## src/rtl/uart_tx_serializer_if.sv

```systemverilog
// rtl/uart_tx_serializer_if.sv - byte-request / serial-line bundle for the UART transmitter
//
// Groups the transmit handshake and line outputs so producer and transmitter
// connect through a single port.
//   Tx_DV_in       producer -> tx  one-cycle request, byte valid this cycle
//   Tx_Byte_in     producer -> tx  byte to send, sampled only on acceptance
//   Tx_Serial_out  tx -> line      UART line, idles high
//   Tx_Active_out  tx -> producer  high while a frame is on the line
//   Tx_Done_out    tx -> producer  one-cycle pulse after the stop bit
interface uart_tx_serializer_if;
    logic       Tx_DV_in;
    logic [7:0] Tx_Byte_in;
    logic       Tx_Serial_out;
    logic       Tx_Active_out;
    logic       Tx_Done_out;

    modport master (
        output Tx_DV_in,
        output Tx_Byte_in,
        input  Tx_Serial_out,
        input  Tx_Active_out,
        input  Tx_Done_out
    );

    modport slave (
        input  Tx_DV_in,
        input  Tx_Byte_in,
        output Tx_Serial_out,
        output Tx_Active_out,
        output Tx_Done_out
    );
endinterface

```

## src/rtl/uart_tx_serializer.sv

```systemverilog
// rtl/uart_tx_serializer.sv - 8N1 UART transmitter with registered outputs
//
// Serialises one byte per accepted request: start bit (low), 8 data bits LSB
// first, stop bit (high). Each bit lasts CLKS_PER_BIT clock cycles, so a frame
// occupies exactly 10*CLKS_PER_BIT cycles on the line, followed by a single
// CLEANUP cycle that carries the Done pulse.
//
// Ports:
//   CLK  system clock, rising edge
//   RST  asynchronous active-low reset; forces the line high at once
//   tx   slave side of uart_tx_serializer_if (request in, line/status out)
//
// Parameters:
//   CLKS_PER_BIT  clock cycles per bit period, 2..65535
module uart_tx_serializer #(
    parameter int CLKS_PER_BIT = 868
) (
    input  logic                   CLK,
    input  logic                   RST,
    uart_tx_serializer_if.slave    tx
);

    // Counter only needs to reach CLKS_PER_BIT-1; keep at least one bit.
    localparam int CNT_W = (CLKS_PER_BIT > 1) ? $clog2(CLKS_PER_BIT) : 1;
    localparam logic [CNT_W-1:0] CNT_LAST = CNT_W'(CLKS_PER_BIT - 1);
    localparam logic [CNT_W-1:0] CNT_ONE  = CNT_W'(1);

    typedef enum logic [2:0] {
        S_IDLE,
        S_START,
        S_DATA,
        S_STOP,
        S_CLEANUP
    } state_t;

    state_t           state_q,   state_d;
    logic [CNT_W-1:0] clk_cnt_q, clk_cnt_d;
    logic [2:0]       bit_idx_q, bit_idx_d;
    logic [7:0]       shift_q,   shift_d;
    logic             serial_q,  serial_d;
    logic             active_q,  active_d;
    logic             done_q,    done_d;

    logic             bit_end;

    // Last cycle of the current bit period.
    assign bit_end = (clk_cnt_q == CNT_LAST);

    always_comb begin
        state_d   = state_q;
        clk_cnt_d = clk_cnt_q;
        bit_idx_d = bit_idx_q;
        shift_d   = shift_q;
        serial_d  = serial_q;
        active_d  = active_q;
        done_d    = 1'b0;

        case (state_q)
            S_IDLE: begin
                serial_d  = 1'b1;
                active_d  = 1'b0;
                clk_cnt_d = '0;
                bit_idx_d = '0;
                if (tx.Tx_DV_in) begin
                    // Latch the byte here so later input changes cannot
                    // disturb the frame in flight.
                    shift_d  = tx.Tx_Byte_in;
                    state_d  = S_START;
                    serial_d = 1'b0;
                    active_d = 1'b1;
                end
            end

            S_START: begin
                if (bit_end) begin
                    clk_cnt_d = '0;
                    bit_idx_d = '0;
                    state_d   = S_DATA;
                    serial_d  = shift_q[0];
                end else begin
                    clk_cnt_d = clk_cnt_q + CNT_ONE;
                end
            end

            S_DATA: begin
                if (bit_end) begin
                    clk_cnt_d = '0;
                    if (bit_idx_q == 3'd7) begin
                        state_d  = S_STOP;
                        serial_d = 1'b1;
                    end else begin
                        bit_idx_d = bit_idx_q + 3'd1;
                        // Present the next bit on the same edge that ends
                        // the current one so each bit is a full period.
                        serial_d  = shift_q[bit_idx_q + 3'd1];
                    end
                end else begin
                    clk_cnt_d = clk_cnt_q + CNT_ONE;
                end
            end

            S_STOP: begin
                serial_d = 1'b1;
                if (bit_end) begin
                    clk_cnt_d = '0;
                    state_d   = S_CLEANUP;
                    done_d    = 1'b1;
                    active_d  = 1'b0;
                end else begin
                    clk_cnt_d = clk_cnt_q + CNT_ONE;
                end
            end

            S_CLEANUP: begin
                // Single cycle holding Done; the following edge returns to
                // IDLE where a new request is accepted immediately.
                serial_d = 1'b1;
                active_d = 1'b0;
                state_d  = S_IDLE;
            end

            default: begin
                state_d   = S_IDLE;
                serial_d  = 1'b1;
                active_d  = 1'b0;
                clk_cnt_d = '0;
                bit_idx_d = '0;
            end
        endcase
    end

    always_ff @(posedge CLK or negedge RST) begin
        if (!RST) begin
            state_q   <= S_IDLE;
            clk_cnt_q <= '0;
            bit_idx_q <= '0;
            shift_q   <= '0;
            serial_q  <= 1'b1;
            active_q  <= 1'b0;
            done_q    <= 1'b0;
        end else begin
            state_q   <= state_d;
            clk_cnt_q <= clk_cnt_d;
            bit_idx_q <= bit_idx_d;
            shift_q   <= shift_d;
            serial_q  <= serial_d;
            active_q  <= active_d;
            done_q    <= done_d;
        end
    end

    assign tx.Tx_Serial_out = serial_q;
    assign tx.Tx_Active_out = active_q;
    assign tx.Tx_Done_out   = done_q;

endmodule

```

## src/flat_wrapper.sv

```systemverilog
// flat-port wrapper written by rule: the top's interface ports become plain ports
module uart_tx_serializer_flat 
#(
    parameter int CLKS_PER_BIT = 868
)
  (CLK, RST, tx_Tx_DV_in, tx_Tx_Byte_in, tx_Tx_Serial_out, tx_Tx_Active_out, tx_Tx_Done_out);
  uart_tx_serializer_if tx_i ();
  input  logic CLK;
  input  logic RST;
  input wire logic [$bits(tx_i.Tx_DV_in)-1:0] tx_Tx_DV_in;
  input wire logic [$bits(tx_i.Tx_Byte_in)-1:0] tx_Tx_Byte_in;
  output wire logic [$bits(tx_i.Tx_Serial_out)-1:0] tx_Tx_Serial_out;
  output wire logic [$bits(tx_i.Tx_Active_out)-1:0] tx_Tx_Active_out;
  output wire logic [$bits(tx_i.Tx_Done_out)-1:0] tx_Tx_Done_out;
  assign tx_i.Tx_DV_in = tx_Tx_DV_in;
  assign tx_i.Tx_Byte_in = tx_Tx_Byte_in;
  assign tx_Tx_Serial_out = tx_i.Tx_Serial_out;
  assign tx_Tx_Active_out = tx_i.Tx_Active_out;
  assign tx_Tx_Done_out = tx_i.Tx_Done_out;
  uart_tx_serializer #(.CLKS_PER_BIT(CLKS_PER_BIT)) u_core (.CLK(CLK), .RST(RST), .tx(tx_i));
endmodule
```

## config.mk

```make
export PLATFORM = ihp-sg13g2
export DESIGN_NAME = uart_tx_serializer_flat
export DESIGN_NICKNAME = d
export VERILOG_FILES = /design/src/rtl/uart_tx_serializer_if.sv /design/src/rtl/uart_tx_serializer.sv /design/src/flat_wrapper.sv
export SDC_FILE = /design/constraint.sdc
export NUM_CORES = 1
export LEC_CHECK = 0
export ABC_AREA = 1
export BUFFER_PORTS_ARGS = -buffer_cell sg13g2_buf_2
export CAP_MARGIN = 20
export CORE_MARGIN = 17
export CORE_UTILIZATION = 35
export DETAILED_ROUTE_END_ITERATION = 10
export PLACE_DENSITY = 0.58
export SLEW_MARGIN = 20
export SYNTH_ARGS = -nofsm -noshare
export SYNTH_HDL_FRONTEND = slang
export SYNTH_SLANG_ARGS = --single-unit
```

## constraint.sdc

```tcl
create_clock -name CLK -period 2.1 [get_ports CLK]
set_input_delay 0.21 -clock CLK [delete_from_list [all_inputs] [get_ports CLK]]
set_output_delay 0.21 -clock CLK [all_outputs]
set_load 0.02 [all_outputs]
```

Yosys cells after proc, flatten, opt, wreduce, memory -nomap -nowiden --
Cells that the tools add are included.
Cells by class: reductions and logical operators 9, add/sub/neg operators 2, eq/ne operators 12, muxes and demuxes 24, magnitude comparators 1, bitwise gates (word level) 2
Operator list (number):
- two-way mux 3 bit | 8
- case mux 10 bit (2 select lines) | 1
- case mux 3 bit (4 select lines) | 1
- adder 10 x 1 -> 10 bit, second input constant | 1
- == test 10 bit, second input constant | 1
- two-way mux 10 bit | 1
- two-way mux 1 bit | 9
- case mux 3 bit (3 select lines) | 1
- inequality test 2 x 1 -> 1 bit, second input constant | 4
- == test 3 x 2 -> 1 bit, second input constant | 2
- == test 3 bit, second input constant | 2
- case mux 1 bit (3 select lines) | 2
- AND reduction 2 bit | 3
- AND reduction 5 bit | 1
- less-than comparator 3 x 4 -> 1 bit, second input constant | 1
- inequality test 2 bit, second input constant | 2
- AND reduction 4 bit | 1
- OR reduction 2 bit | 2
- adder 3 x 1 -> 3 bit, second input constant | 1
- binary-select mux 1 bit (select 3 bit) | 1
- == test 3 x 1 -> 1 bit, second input constant | 1
- logical NOT 3 bit | 1
- OR reduction 3 bit | 1
- NOT 1 bit | 2
Word-level totals: output and inout bits 3, register bits after elaboration 27, logic and storage cells 57

Longest topological paths before layout --
Gate-level depths: netlist of run 1.
depth after elaboration 6, gate-level depth with buffers 10, depth with buffers taken out 10

Least setup slack after synthesis of run 1 --
No wires, ideal clock.
path kind reg2reg, start reg u_core.clk_cnt_q[0], end reg u_core.clk_cnt_q[9], clock period less this slack 0.899 ns, setup time 0.118 ns, slack 1.201 ns, stages on the path, launching flop included 6, data required time 1.982 ns, data arrival time 0.781 ns, path through dfrbpq_1 nand3_1 nor3_2 nand4_1 nand3b_1 nand2_1
Between the ends: cells in the longest elaborated chain, start to end 3, elaborated cells between the ends (all ways) 4
Ends and longest elaborated chain:
- start: declaration | RTL line uart_tx_serializer.sv:37 | logic [CNT_W-1:0] clk_cnt_q, clk_cnt_d;
- start signal: assignment | RTL line uart_tx_serializer.sv:143 | clk_cnt_q <= clk_cnt_d;
- adder 10 x 1 -> 10 bit or == test 10 bit (tied branches)
- two-way mux 10 bit * | RTL line uart_tx_serializer.sv:75, uart_tx_serializer.sv:86, uart_tx_serializer.sv:104
- case mux 10 bit (2 select lines) * | RTL line uart_tx_serializer.sv:58 | case (state_q)
Mark *: on every way between the ends. The rest lies on a longest branch, timed or not. A chain may end at the register's enable or synchronous reset.

Worst setup path after layout of run 1 --
start reg u_core.state_q[0], end reg u_core.bit_idx_q[2]
Between the ends: cells in the longest elaborated chain, start to end 4, elaborated cells between the ends (all ways) 11
Ends and longest elaborated chain:
- start: declaration | RTL line uart_tx_serializer.sv:36 | state_t state_q, state_d;
- start signal: assignment | RTL line uart_tx_serializer.sv:142 | state_q <= state_d;
- == test 3 bit or == test 3 x 2 -> 1 bit (tied branches) | RTL line uart_tx_serializer.sv:58
- OR reduction 2 bit (no source line)
- NOT 1 bit (no source line)
- AND reduction 4 bit (no source line)
- end signal: assignment | RTL line uart_tx_serializer.sv:144 | bit_idx_q <= bit_idx_d;
- end: declaration | RTL line uart_tx_serializer.sv:38 | logic [2:0] bit_idx_q, bit_idx_d;
Several ways; a longest one is shown, not always the timed one.

==> report_table.html, run 1 <==
<table>
<tr><th>Metric</th><th>Value</th></tr>
<tr><th colspan="2">Timing</th></tr>
<tr><td>Max-fanout violation count</td><td>0</td></tr>
<tr><td>RSZ-0062 raised after global routing</td><td>no</td></tr>
<tr><td>Final worst path period share</td><td>51.7%</td></tr>
<tr><td>Crit path time final</td><td>1.09 ns</td></tr>
<tr><td>Number of max-slew violations in the final report</td><td>0</td></tr>
<tr><td>Worst clock skew</td><td>0.00392 ns</td></tr>
<tr><td>Worst slew slack as a fraction of its limit</td><td>89.8%</td></tr>
<tr><td>Fmax</td><td>0.922 GHz</td></tr>
<tr><td>Worst-margin pin slew</td><td>0.255 ns</td></tr>
<tr><td>Final Hold Fails</td><td>0</td></tr>
<tr><td>Final count of negative-setup-slack endpoints</td><td>0</td></tr>
<tr><td>Final sum of negative setup slack</td><td>0 ns</td></tr>
<tr><th colspan="2">Clocking</th></tr>
<tr><td>Total of hold buffers inserted after clock tree synthesis</td><td>0</td></tr>
<tr><td>CTS tree</td><td>done</td></tr>
<tr><td>Total of cells resized after clock tree synthesis</td><td>0</td></tr>
<tr><td>Post-CTS Setup Repair Bufs</td><td>0</td></tr>
<tr><td>Clock sinks</td><td>27</td></tr>
<tr><td>Deepest clock path buffer count</td><td>2</td></tr>
<tr><td>CTS root buffer</td><td>sg13g2_buf_4</td></tr>
<tr><td>H-tree level count</td><td>2</td></tr>
<tr><td>Clock latency at the later pin of the worst-skew pair</td><td>0.19 ns</td></tr>
<tr><td>CTS clock-pin slew for the worst setup and hold paths</td><td>0.05 ns</td></tr>
<tr><td>Cts bufs inserted</td><td>5</td></tr>
<tr><th colspan="2">Routing</th></tr>
<tr><td>Metal4 WL</td><td>65 µm</td></tr>
<tr><td>Number of search-and-repair iterations in the first detailed-routing pass</td><td>4</td></tr>
<tr><td>DRC violation count after routing</td><td>0</td></tr>
<tr><td>Metal3 wire length</td><td>1780 µm</td></tr>
<tr><td>Vias</td><td>1,113</td></tr>
<tr><td>Routed wire length per instance</td><td>21.3 µm</td></tr>
<tr><td>Metal2 layer wirelength in the final routing</td><td>2120 µm</td></tr>
<tr><td>Wire length after detailed routing</td><td>3970 µm</td></tr>
<tr><td>Via density per instance</td><td>5.98</td></tr>
<tr><td>Initial drt markers</td><td>48</td></tr>
<tr><td>Antenna-violating nets left</td><td>0</td></tr>
<tr><th colspan="2">Finish</th></tr>
<tr><td>Synth-to-layout area growth</td><td>8.06%</td></tr>
<tr><td>Post-route cell area</td><td>0.00280 mm²</td></tr>
<tr><td>Net count, final</td><td>198</td></tr>
<tr><td>Final design utilization</td><td>39.4%</td></tr>
<tr><td>Share of final-layout standard cells stronger than drive strength 1</td><td>19.4%</td></tr>
<tr><td>Count of antenna diodes in the layout</td><td>0</td></tr>
<tr><th colspan="2">GRT</th></tr>
<tr><td>Via count of the first global-routing pass</td><td>1,150</td></tr>
<tr><td>Number of antenna violations at the first check in global routing</td><td>0</td></tr>
<tr><td>Global-route wire length before repair</td><td>6520 µm</td></tr>
<tr><td>Largest net degree at the start of global routing</td><td>9</td></tr>
<tr><td>Overall fraction of global-route tracks in use</td><td>4.05%</td></tr>
<tr><td>Total congestion overflow</td><td>0</td></tr>
<tr><th colspan="2">Synth</th></tr>
<tr><td>Number of storage elements in the synthesis netlist</td><td>27</td></tr>
<tr><td>Post-Synthesis Cells</td><td>164</td></tr>
<tr><td>Complex-gate fraction of the synthesized area</td><td>9.46%</td></tr>
<tr><td>Combinational family with the most area after synthesis</td><td>simple AND/OR/NAND/NOR gates</td></tr>
<tr><td>Share of synthesized cell area in and, or, nand and nor gates</td><td>28.5%</td></tr>
<tr><td>Synthesized-area fraction occupied by xor and xnor cells</td><td>0.561%</td></tr>
<tr><td>Post-synth top area share</td><td>51.1%</td></tr>
<tr><td>Top post-synthesis cells by count</td><td>28 x sg13g2_nand2_1, 27 x sg13g2_dfrbpq_1, 19 x sg13g2_inv_1, 14 x sg13g2_o21ai_1, 13 x sg13g2_nand3_1</td></tr>
<tr><td>Most frequently used cell type in the post-synthesis netlist</td><td>sg13g2_nand2_1</td></tr>
<tr><td>Sequential cell area fraction in the yosys report</td><td>51.1%</td></tr>
<tr><td>Top cells by area in the synthesized netlist</td><td>sg13g2_dfrbpq_1 51%, sg13g2_nand2_1 7.8%, sg13g2_mux2_1 4.9%</td></tr>
<tr><td>Synthesized area divided by synthesized cell count</td><td>15.8 µm²</td></tr>
<tr><td>Cell area after synthesis</td><td>0.00259 mm²</td></tr>
<tr><td>Multiplexer share of the synthesized area</td><td>4.91%</td></tr>
<tr><td>Warnings, synthesis</td><td>1</td></tr>
<tr><td>Top flip-flop cell by instance count after synthesis</td><td>sg13g2_dfrbpq_1</td></tr>
<tr><td>Number of distinct library cells after synthesis</td><td>25</td></tr>
<tr><td>Mapped Nets</td><td>175</td></tr>
<tr><td>Cell accounting for the most synthesized area</td><td>sg13g2_dfrbpq_1</td></tr>
<tr><th colspan="2">Floorplan</th></tr>
<tr><td>Die width</td><td>120 µm</td></tr>
<tr><td>Number of core rows</td><td>22</td></tr>
<tr><td>Tapcell count</td><td>0</td></tr>
<tr><td>Top-Level Pins</td><td>14</td></tr>
<tr><td>Die height</td><td>120 µm</td></tr>
<tr><td>Die Footprint</td><td>0.0144 mm²</td></tr>
<tr><td>Initial core utilization</td><td>36.4%</td></tr>
<tr><td>CORE AREA</td><td>0.00711 mm²</td></tr>
<tr><th colspan="2">Power and ir drop</th></tr>
<tr><td>Static Leakage</td><td>279 nW</td></tr>
<tr><td>Total power consumption of the routed design</td><td>1.65 mW</td></tr>
<tr><td>Maximum VDD drop</td><td>0.00341 V</td></tr>
<tr><td>Power density cells</td><td>589 mW/mm²</td></tr>
<tr><th colspan="2">Setup path</th></tr>
<tr><td>Worst Setup End Kind</td><td>register</td></tr>
<tr><td>Top fanout value on the critical path</td><td>8</td></tr>
<tr><td>Critical Path Start Type</td><td>register</td></tr>
<tr><td>Worst R2R Path Depth</td><td>7</td></tr>
<tr><td>Worst Path Class, Setup</td><td>reg2reg</td></tr>
<tr><td>Worst EP arrival</td><td>1.15 ns</td></tr>
<tr><td>Req. time, crit path</td><td>2.16 ns</td></tr>
<tr><th colspan="2">Hold path</th></tr>
<tr><td>Worst min-delay path category</td><td>in2reg</td></tr>
<tr><td>Hold path cells</td><td>3</td></tr>
<tr><th colspan="2">Place</th></tr>
<tr><td>Placer congestion estimate</td><td>0.462</td></tr>
<tr><td>Count of buffers inserted at the top-level ports</td><td>13</td></tr>
<tr><td>Half-perimeter wire length after placement</td><td>3210 µm</td></tr>
<tr><td>Cell area after placement</td><td>0.00272 mm²</td></tr>
<tr><th colspan="2">Status</th></tr>
<tr><td>Run status</td><td>completed</td></tr>
<tr><th colspan="2">Job</th></tr>
<tr><td>Number of max-cap violations</td><td>0</td></tr>
</table>
## path summary, 6_finish.rpt
kind	slack, ns	startpoint	endpoint
hold reg to reg	0.29	u_core.shift_q[7]	u_core.shift_q[7]
setup / recovery	1.02	u_core.state_q[0]	u_core.bit_idx_q[2]
setup reg to reg	1.02	u_core.state_q[0]	u_core.bit_idx_q[2]
max in group asynchronous	1.37	RST	u_core.shift_q[0]
hold / removal	0.19	tx_Tx_Byte_in[7]	u_core.shift_q[7]
min in group asynchronous	0.26	RST	u_core.tx.Tx_Active_out
## kinds of logic (layout without fill, tap and decap cells)
| family | after synthesis | after routing |
|---|---|---|
| buffers and inverters | 23 | 45 |
| and+or+nand+nor | 81 | 81 |
| AOI/OAI and AO/OA | 25 | 25 |
| DFF | 27 | 27 |
| muxes | 7 | 7 |
| xor gates and xnor gates | 1 | 1 |
## final cells by class
type                       count  area, µm²
fill                         455       4310
clock buffer                   5       72.6
timing repair buffer          18        154
sequential                    27       1320
inverter                      21        118
multi-input combinational    114       1120
clock inverter                 1       5.44
## metrics by stage
| step | setup WS, ns | instances | hold WS [ns] |
|---|---|---|---|
| 2_1_floorplan | 1.20 | 164 | 0.266 |
| 5_1_grt | 0.876 | 186 | 0.190 |
| 6_report | 1.02 | 186 | 0.192 |
| 3_3_place_gp | 1.06 | 180 | 0.279 |
| 3_5_place_dp | 1.04 | 180 | 0.283 |
| 4_1_cts | 1.02 | 186 | 0.185 |
## state kept, by name, indices dropped and copies added, names as in the netlist
name                     cells
u_core.clk_cnt_q            10
u_core.shift_q               8
u_core.tx.Tx_Active_out      1
u_core.tx.Tx_Done_out        1
u_core.bit_idx_q             3
u_core.tx.Tx_Serial_out      1
u_core.state_q               3
## layer usage
layer,up-vias,global-route usage (%),part of all wire [%]
Metal2,485,10.2,53
Metal3,16,6.44,45
Metal4,0,0,1.6
Metal5,-,0,0
Metal1,612,-,-
## layout by cell type, fill, tap and decap left out, drive strengths merged
master	n
nor3	4
nand4	2
nand2	37
mux2	7
a22oi	2
nand3b	4
dfrbpq	27
o21ai	14
nor4	1
a21oi	8
a21o	1
xnor2	1
nand3	13
and3	2
nand2b	4
buf	23
nor2b	2
inv	22
nor2	12
## where the power goes
part / internal, mW / switching (mW) / total (mW)
registers: 0.917 / 0.0759 / 0.993
logic: 0.195 / 0.267 / 0.462
clock network: 0.0895 / 0.103 / 0.193
## worst max-delay path: stages, from the launching register on
cell	delay, ns
sg13g2_dfrbpq_1	0.24
sg13g2_nor2_1	0.16
sg13g2_nand2_1	0.21
sg13g2_inv_1	0.11
sg13g2_a21oi_1	0.06
sg13g2_nand2_2	0.07
sg13g2_nand2_1	0.06
sg13g2_o21ai_1	0.04
Note: power is estimated with default switching activity, not from simulation.
==> inputs of run 2 (changes only) <==
- clock period: 2.1 -> 1 ns (I/O delays scaled with it)
==> run 2 against run 1 <==
Against the previous run: first-iteration DRC count is 29% higher; sequential cell count stayed put; sequential power increased by 110%; hold slack got worse by 0.11 ns; via count increased by 6.0%; final cell count up 13%; critical path depth unchanged; critical path type unchanged; highest routed layer unchanged.
==> report_table.html, run 2 (synthesized netlist as in run 1, its figures left out) <==
<table>
<tr><th>Metric</th><th>Value</th></tr>
<tr><th colspan="2">Setup path</th></tr>
<tr><td>Worst Path Class, Setup</td><td>reg2reg</td></tr>
<tr><td>Worst EP arrival</td><td>1.04 ns</td></tr>
<tr><td>Req. time, crit path</td><td>1.07 ns</td></tr>
<tr><td>Top fanout value on the critical path</td><td>6</td></tr>
<tr><td>Critical Path Start Type</td><td>register</td></tr>
<tr><td>Worst Setup End Kind</td><td>register</td></tr>
<tr><th colspan="2">Clocking</th></tr>
<tr><td>H-tree level count</td><td>2</td></tr>
<tr><td>Clock sinks</td><td>27</td></tr>
<tr><td>Deepest clock path buffer count</td><td>2</td></tr>
<tr><td>Clock latency at the later pin of the worst-skew pair</td><td>0.20 ns</td></tr>
<tr><td>CTS root buffer</td><td>sg13g2_buf_4</td></tr>
<tr><td>CTS clock-pin slew for the worst setup and hold paths</td><td>0.05 ns</td></tr>
<tr><td>CTS tree</td><td>done</td></tr>
<tr><td>Cts bufs inserted</td><td>5</td></tr>
<tr><th colspan="2">GRT</th></tr>
<tr><td>Via count of the first global-routing pass</td><td>1,173</td></tr>
<tr><td>Global-route wire length before repair</td><td>6680 µm</td></tr>
<tr><td>Largest net degree at the start of global routing</td><td>9</td></tr>
<tr><td>Overall fraction of global-route tracks in use</td><td>4.20%</td></tr>
<tr><td>Total congestion overflow</td><td>0</td></tr>
<tr><td>Number of antenna violations at the first check in global routing</td><td>0</td></tr>
<tr><th colspan="2">Floorplan</th></tr>
<tr><td>CORE AREA</td><td>0.00711 mm²</td></tr>
<tr><td>Die height</td><td>120 µm</td></tr>
<tr><td>Top-Level Pins</td><td>14</td></tr>
<tr><td>Initial core utilization</td><td>36.4%</td></tr>
<tr><td>Number of core rows</td><td>22</td></tr>
<tr><td>Die width</td><td>120 µm</td></tr>
<tr><td>Tapcell count</td><td>0</td></tr>
<tr><td>Die Footprint</td><td>0.0144 mm²</td></tr>
<tr><th colspan="2">Power and ir drop</th></tr>
<tr><td>Static Leakage</td><td>264 nW</td></tr>
<tr><td>Maximum VDD drop</td><td>0.00858 V</td></tr>
<tr><td>Power density cells</td><td>1200 mW/mm²</td></tr>
<tr><td>Total power consumption of the routed design</td><td>3.64 mW</td></tr>
<tr><th colspan="2">Finish</th></tr>
<tr><td>Registers with the most flip-flops</td><td>u_core.clk_cnt_q x10, u_core.shift_q x8</td></tr>
<tr><td>Register ranked first by flip-flop count</td><td>u_core.clk_cnt_q</td></tr>
<tr><td>Count of antenna diodes in the layout</td><td>0</td></tr>
<tr><td>Synth-to-layout area growth</td><td>17.3%</td></tr>
<tr><td>Number of flip-flops in the largest register</td><td>10</td></tr>
<tr><td>Highest-count cells in the layout ignoring fill and taps</td><td>28 x sg13g2_nand2_1, 24 x sg13g2_buf_1, 21 x sg13g2_dfrbpq_1</td></tr>
<tr><td>Net count, final</td><td>222</td></tr>
<tr><td>Final design utilization</td><td>42.7%</td></tr>
<tr><td>Most common library cell in the layout ignoring fill and taps</td><td>sg13g2_nand2_1</td></tr>
<tr><td>Fill count</td><td>451</td></tr>
<tr><td>Share of final-layout standard cells stronger than drive strength 1</td><td>26.2%</td></tr>
<tr><th colspan="2">Timing</th></tr>
<tr><td>Max-fanout violation count</td><td>0</td></tr>
<tr><td>Final worst path period share</td><td>96.7%</td></tr>
<tr><td>Worst slew slack as a fraction of its limit</td><td>92.0%</td></tr>
<tr><td>RSZ-0062 raised after global routing</td><td>yes</td></tr>
<tr><td>Crit path time final</td><td>0.967 ns</td></tr>
<tr><td>Worst-margin pin slew</td><td>0.200 ns</td></tr>
<tr><td>Fmax</td><td>1.03 GHz</td></tr>
<tr><td>Final count of negative-setup-slack endpoints</td><td>0</td></tr>
<tr><td>Final Hold Fails</td><td>0</td></tr>
<tr><td>Number of max-slew violations in the final report</td><td>0</td></tr>
<tr><td>Worst clock skew</td><td>0.00383 ns</td></tr>
<tr><th colspan="2">Routing</th></tr>
<tr><td>Metal4 WL</td><td>113 µm</td></tr>
<tr><td>Initial drt markers</td><td>62</td></tr>
<tr><td>Metal2 layer wirelength in the final routing</td><td>2440 µm</td></tr>
<tr><td>Number of search-and-repair iterations in the first detailed-routing pass</td><td>4</td></tr>
<tr><td>Vias</td><td>1,180</td></tr>
<tr><td>Wire length after detailed routing</td><td>4300 µm</td></tr>
<tr><td>Antenna-violating nets left</td><td>0</td></tr>
<tr><td>Routed wire length per instance</td><td>20.5 µm</td></tr>
<tr><td>Metal3 wire length</td><td>1740 µm</td></tr>
<tr><td>Via density per instance</td><td>5.62</td></tr>
<tr><td>DRC violation count after routing</td><td>0</td></tr>
<tr><th colspan="2">Hold path</th></tr>
<tr><td>Worst min-delay path category</td><td>in2reg</td></tr>
<tr><th colspan="2">Place</th></tr>
<tr><td>Count of buffers inserted at the top-level ports</td><td>13</td></tr>
<tr><td>Half-perimeter wire length after placement</td><td>3300 µm</td></tr>
<tr><td>Placer congestion estimate</td><td>0.462</td></tr>
<tr><th colspan="2">Status</th></tr>
<tr><td>Run status</td><td>completed</td></tr>
<tr><th colspan="2">Job</th></tr>
<tr><td>Number of max-cap violations</td><td>0</td></tr>
</table>
==> run 2: repair_timing <==
item | CTS | global route
pin swaps | 1 | 10
setup buffers | 3 | 10
gates cloned | 0 | 0
gates resized for setup | 1 | 15
endpoints found under the setup margin | 3 | 12
hold buffers | 0 | 0
==> run 2: worst paths after layout <==
kind / from / endpoint / slack [ns] / cells after the start
max reg2reg: u_core.clk_cnt_q[2] / u_core.bit_idx_q[0] / 0.03 / 7
min: tx_Tx_Byte_in[7] / u_core.shift_q[7] / 0.08 / 3
max: u_core.clk_cnt_q[2] / u_core.bit_idx_q[0] / 0.03 / 7
min in group asynchronous: RST / u_core.state_q[0] / 0.14 / 1
min reg2reg: u_core.shift_q[7] / u_core.shift_q[7] / 0.29 / 2
max in group asynchronous: RST / u_core.clk_cnt_q[4] / 0.59 / 2
==> run 2: report_power, final <==
part | internal (mW) | switching [mW]
registers | 1.94 | 0.153
logic | 0.501 | 0.624
clock network | 0.188 | 0.229
==> run 2: through the flow <==
step	setup WS [ns]	hold slack, ns	cells	cell area (µm²)	TNS, ns
6_report	0.0327	0.0822	210	3040	0
5_1_grt	-0.0464	0.0741	210	3040	-0.195
4_1_cts	0.0118	0.0743	201	2930	0
3_5_place_dp	-0.00660	0.280	192	2830	-0.00678
3_3_place_gp	0.0170	0.279	192	2830	0
2_1_floorplan	0.101	0.197	164	2590	0
==> run 2: area by class of cell <==
cell class | count | area, µm² | share of cell area (%)
Sequential cell | 27 | 1330 | 43.9
Clock inverter | 1 | 5.44 | 0.179
Inverter | 21 | 129 | 4.24
Multi-Input combinational cell | 114 | 1150 | 37.8
Timing Repair Buffer | 42 | 348 | 11.5
Clock buffer | 5 | 72.6 | 2.39
==> run 2: routing by layer <==
| layer | GRT usage [%] | vias to the layer above | share of wire (%) |
|---|---|---|---|
| Metal5 | 0 | - | 0 |
| Metal4 | 0 | 0 | 2.6 |
| Metal3 | 6.36 | 16 | 41 |
| Metal2 | 11.0 | 507 | 57 |
| Metal1 | - | 657 | - |
==> run 2: critical path: stages (launching register included) <==
cell and delay (ns):
sg13g2_dfrbpq_1 0.19, sg13g2_inv_2 0.05, sg13g2_nand2_2 0.07, sg13g2_nor3_2 0.07
sg13g2_nand3_1 0.16, sg13g2_nand2_2 0.09, sg13g2_nand2_2 0.11, sg13g2_o21ai_1 0.11
==> inputs of run 3 (changes only) <==
- CORE_UTILIZATION: 35 -> 55
- PLACE_DENSITY: 0.58 -> 0.82
- TNS_END_PERCENT: default -> 20
==> run 3 against run 2 <==
Against the previous run: largest power group unchanged; critical path type unchanged; critical path depth increased by 1; die area decreased by 27%; highest routed layer unchanged; clock skew increased by 0.0063 ns; final area decreased by 4.5%.
==> report_table.html, run 3 (synthesized netlist as in run 1, its figures left out) <==
<table>
<tr><th>Metric</th><th>Value</th></tr>
<tr><th colspan="2">Floorplan</th></tr>
<tr><td>Top-Level Pins</td><td>14</td></tr>
<tr><td>Number of core rows</td><td>17</td></tr>
<tr><td>Initial core utilization</td><td>59.1%</td></tr>
<tr><td>Die height</td><td>103 µm</td></tr>
<tr><td>CORE AREA</td><td>0.00438 mm²</td></tr>
<tr><td>Die Footprint</td><td>0.0105 mm²</td></tr>
<tr><td>Tapcell count</td><td>0</td></tr>
<tr><td>Die width</td><td>103 µm</td></tr>
<tr><th colspan="2">Finish</th></tr>
<tr><td>Most common library cell in the layout ignoring fill and taps</td><td>sg13g2_nand2_1</td></tr>
<tr><td>Net count, final</td><td>211</td></tr>
<tr><td>Register ranked first by flip-flop count</td><td>u_core.clk_cnt_q</td></tr>
<tr><td>Share of final-layout standard cells stronger than drive strength 1</td><td>23.6%</td></tr>
<tr><td>Count of antenna diodes in the layout</td><td>0</td></tr>
<tr><td>Register area</td><td>0.00133 mm²</td></tr>
<tr><td>Synth-to-layout area growth</td><td>12.1%</td></tr>
<tr><td>Highest-count cells in the layout ignoring fill and taps</td><td>28 x sg13g2_nand2_1, 23 x sg13g2_dfrbpq_1, 21 x sg13g2_buf_2</td></tr>
<tr><td>Fill count</td><td>213</td></tr>
<tr><td>Number of flip-flops in the largest register</td><td>10</td></tr>
<tr><td>Area used by multi-input combinational logic</td><td>0.00113 mm²</td></tr>
<tr><td>Registers with the most flip-flops</td><td>u_core.clk_cnt_q x10, u_core.shift_q x8</td></tr>
<tr><td>Post-route cell area</td><td>0.00290 mm²</td></tr>
<tr><th colspan="2">GRT</th></tr>
<tr><td>Overall fraction of global-route tracks in use</td><td>6.12%</td></tr>
<tr><td>Total congestion overflow</td><td>0</td></tr>
<tr><td>Number of antenna violations at the first check in global routing</td><td>0</td></tr>
<tr><td>Largest net degree at the start of global routing</td><td>9</td></tr>
<tr><td>Global-route wire length before repair</td><td>7160 µm</td></tr>
<tr><td>Via count of the first global-routing pass</td><td>1,135</td></tr>
<tr><th colspan="2">Clocking</th></tr>
<tr><td>Deepest clock path buffer count</td><td>2</td></tr>
<tr><td>Clock latency at the later pin of the worst-skew pair</td><td>0.21 ns</td></tr>
<tr><td>Cts bufs inserted</td><td>5</td></tr>
<tr><td>H-tree level count</td><td>2</td></tr>
<tr><td>Total of hold buffers inserted after clock tree synthesis</td><td>0</td></tr>
<tr><td>Clock sinks</td><td>27</td></tr>
<tr><td>CTS clock-pin slew for the worst setup and hold paths</td><td>0.08 ns</td></tr>
<tr><td>CTS tree</td><td>done</td></tr>
<tr><td>CTS root buffer</td><td>sg13g2_buf_2</td></tr>
<tr><th colspan="2">Power and ir drop</th></tr>
<tr><td>Sw Share</td><td>28.3%</td></tr>
<tr><td>Power share of the sequential group</td><td>59.8%</td></tr>
<tr><td>Sw power</td><td>0.982 mW</td></tr>
<tr><td>Total power consumption of the routed design</td><td>3.48 mW</td></tr>
<tr><td>Static Leakage</td><td>108 nW</td></tr>
<tr><td>Internal power</td><td>2.49 mW</td></tr>
<tr><td>Power density cells</td><td>1200 mW/mm²</td></tr>
<tr><td>Clock share of power</td><td>9.1%</td></tr>
<tr><td>Comb power frac</td><td>31.2%</td></tr>
<tr><td>Maximum VDD drop</td><td>0.0105 V</td></tr>
<tr><th colspan="2">Routing</th></tr>
<tr><td>Number of search-and-repair iterations in the first detailed-routing pass</td><td>4</td></tr>
<tr><td>Metal4 WL</td><td>235 µm</td></tr>
<tr><td>DRC violation count after routing</td><td>0</td></tr>
<tr><td>Antenna-violating nets left</td><td>0</td></tr>
<tr><td>Metal2 layer wirelength in the final routing</td><td>2280 µm</td></tr>
<tr><td>Wire length after detailed routing</td><td>4310 µm</td></tr>
<tr><td>Routed wire length per instance</td><td>21.7 µm</td></tr>
<tr><td>Initial drt markers</td><td>88</td></tr>
<tr><td>Vias</td><td>1,230</td></tr>
<tr><td>Metal3 wire length</td><td>1800 µm</td></tr>
<tr><td>Via density per instance</td><td>6.18</td></tr>
<tr><th colspan="2">Setup path</th></tr>
<tr><td>Worst Path Class, Setup</td><td>reg2reg</td></tr>
<tr><td>Crit path top cell by count</td><td>sg13g2_nand2_2</td></tr>
<tr><td>Critical path's largest stage delay</td><td>0.22 ns</td></tr>
<tr><td>Worst Setup End Kind</td><td>register</td></tr>
<tr><td>Critical Path Start Type</td><td>register</td></tr>
<tr><td>Worst EP arrival</td><td>1.09 ns</td></tr>
<tr><td>Top fanout value on the critical path</td><td>6</td></tr>
<tr><td>Slowest cell on crit path</td><td>sg13g2_dfrbpq_1</td></tr>
<tr><td>Req. time, crit path</td><td>1.10 ns</td></tr>
<tr><td>Worst R2R Path Depth</td><td>8</td></tr>
<tr><td>Critical Path, Cell by Cell</td><td>inv_1, nor4_2, buf_2, a21oi_2, nand2_2, nand2_2, nand2_2, nand2_1</td></tr>
<tr><th colspan="2">Job</th></tr>
<tr><td>Number of max-cap violations</td><td>0</td></tr>
<tr><th colspan="2">Place</th></tr>
<tr><td>Count of buffers inserted at the top-level ports</td><td>13</td></tr>
<tr><td>Half-perimeter wire length after placement</td><td>3300 µm</td></tr>
<tr><td>Placer congestion estimate</td><td>0.490</td></tr>
<tr><td>Cell area after placement</td><td>0.00279 mm²</td></tr>
<tr><td>Pre-CTS worst setup slack</td><td>-0.00179 ns</td></tr>
<tr><th colspan="2">Timing</th></tr>
<tr><td>RSZ-0062 raised after global routing</td><td>yes</td></tr>
<tr><td>Final worst path period share</td><td>99.7%</td></tr>
<tr><td>Final count of negative-setup-slack endpoints</td><td>0</td></tr>
<tr><td>Worst slew slack as a fraction of its limit</td><td>90.6%</td></tr>
<tr><td>Crit path time final</td><td>0.997 ns</td></tr>
<tr><td>Hold_ws</td><td>0.0651 ns</td></tr>
<tr><td>Fmax</td><td>1.00 GHz</td></tr>
<tr><td>Max-fanout violation count</td><td>0</td></tr>
<tr><td>Worst-margin pin slew</td><td>0.235 ns</td></tr>
<tr><td>Worst clock skew</td><td>0.0102 ns</td></tr>
<tr><td>Final Hold Fails</td><td>0</td></tr>
<tr><td>Number of max-slew violations in the final report</td><td>0</td></tr>
<tr><td>Worst setup slack after layout</td><td>0.00273 ns</td></tr>
<tr><th colspan="2">Hold path</th></tr>
<tr><td>Hold path cells</td><td>3</td></tr>
<tr><td>Worst min-delay path category</td><td>in2reg</td></tr>
<tr><th colspan="2">Status</th></tr>
<tr><td>Run status</td><td>completed</td></tr>
</table>
[run 3: final timing paths]
check	start	to	slack, ns
max in group asynchronous	RST	u_core.state_q[1]	0.58
min in group asynchronous	RST	u_core.shift_q[3]	0.12
min	tx_Tx_Byte_in[7]	u_core.shift_q[7]	0.07
min reg2reg	u_core.shift_q[7]	u_core.shift_q[7]	0.30
max reg2reg	u_core.clk_cnt_q[9]	u_core.clk_cnt_q[9]	0.003
max	u_core.clk_cnt_q[9]	u_core.clk_cnt_q[9]	0.003
[run 3: critical path: cells and delay by family (launching register included)]
family / cells / cell delay, ns
and+or+nand+nor: 5 / 0.34
DFF: 1 / 0.22
buffers and inverters: 2 / 0.21
AOI/OAI and AO/OA: 1 / 0.12
[run 3: stage by stage]
stage / TNS, ns / utilization [%] / cells
finish: 0 / 66.2 / 199
global placement: 0 / 63.7 / 187
CTS: -0.0125 / 65.6 / 197
floorplan: 0 / - / 164
global route: -1.08 / 66.2 / 199
detailed placement: -0.00179 / 63.7 / 187
[run 3: power by group through the flow]
stage                     combinational (mW)  clock, mW  sequential (mW)
after global routing                    1.21      0.377             2.10
after CTS                               1.06      0.327             2.07
after detailed placement                1.03          0             2.10
final                                   1.08      0.316             2.08
after floorplan                        0.751          0             2.07
after global placement                 0.990          0             2.08
[run 3: per-layer routing]
| layer | vias to the layer above | part of all wire (%) | GRT usage, % |
|---|---|---|---|
| Metal5 | - | 0 | 0 |
| Metal4 | 0 | 5.4 | 0 |
| Metal3 | 55 | 42 | 8.49 |
| Metal2 | 541 | 53 | 17.2 |
| Metal1 | 634 | - | - |
[run 3: layout make-up]
cell class	instances	share of cell area, %
Multi-Input combinational cell	114	39.0
Inverter	21	4.13
Clock buffer	5	1.56
Sequential cell	27	45.8
Timing Repair Buffer	31	9.26
Clock inverter	1	0.188
[run 3: timing repair]
action | CTS | global route
setup endpoints to repair | 13 | 22
pin swaps | 6 | 6
gates resized for setup | 2 | 4
setup buffers | 4 | 2
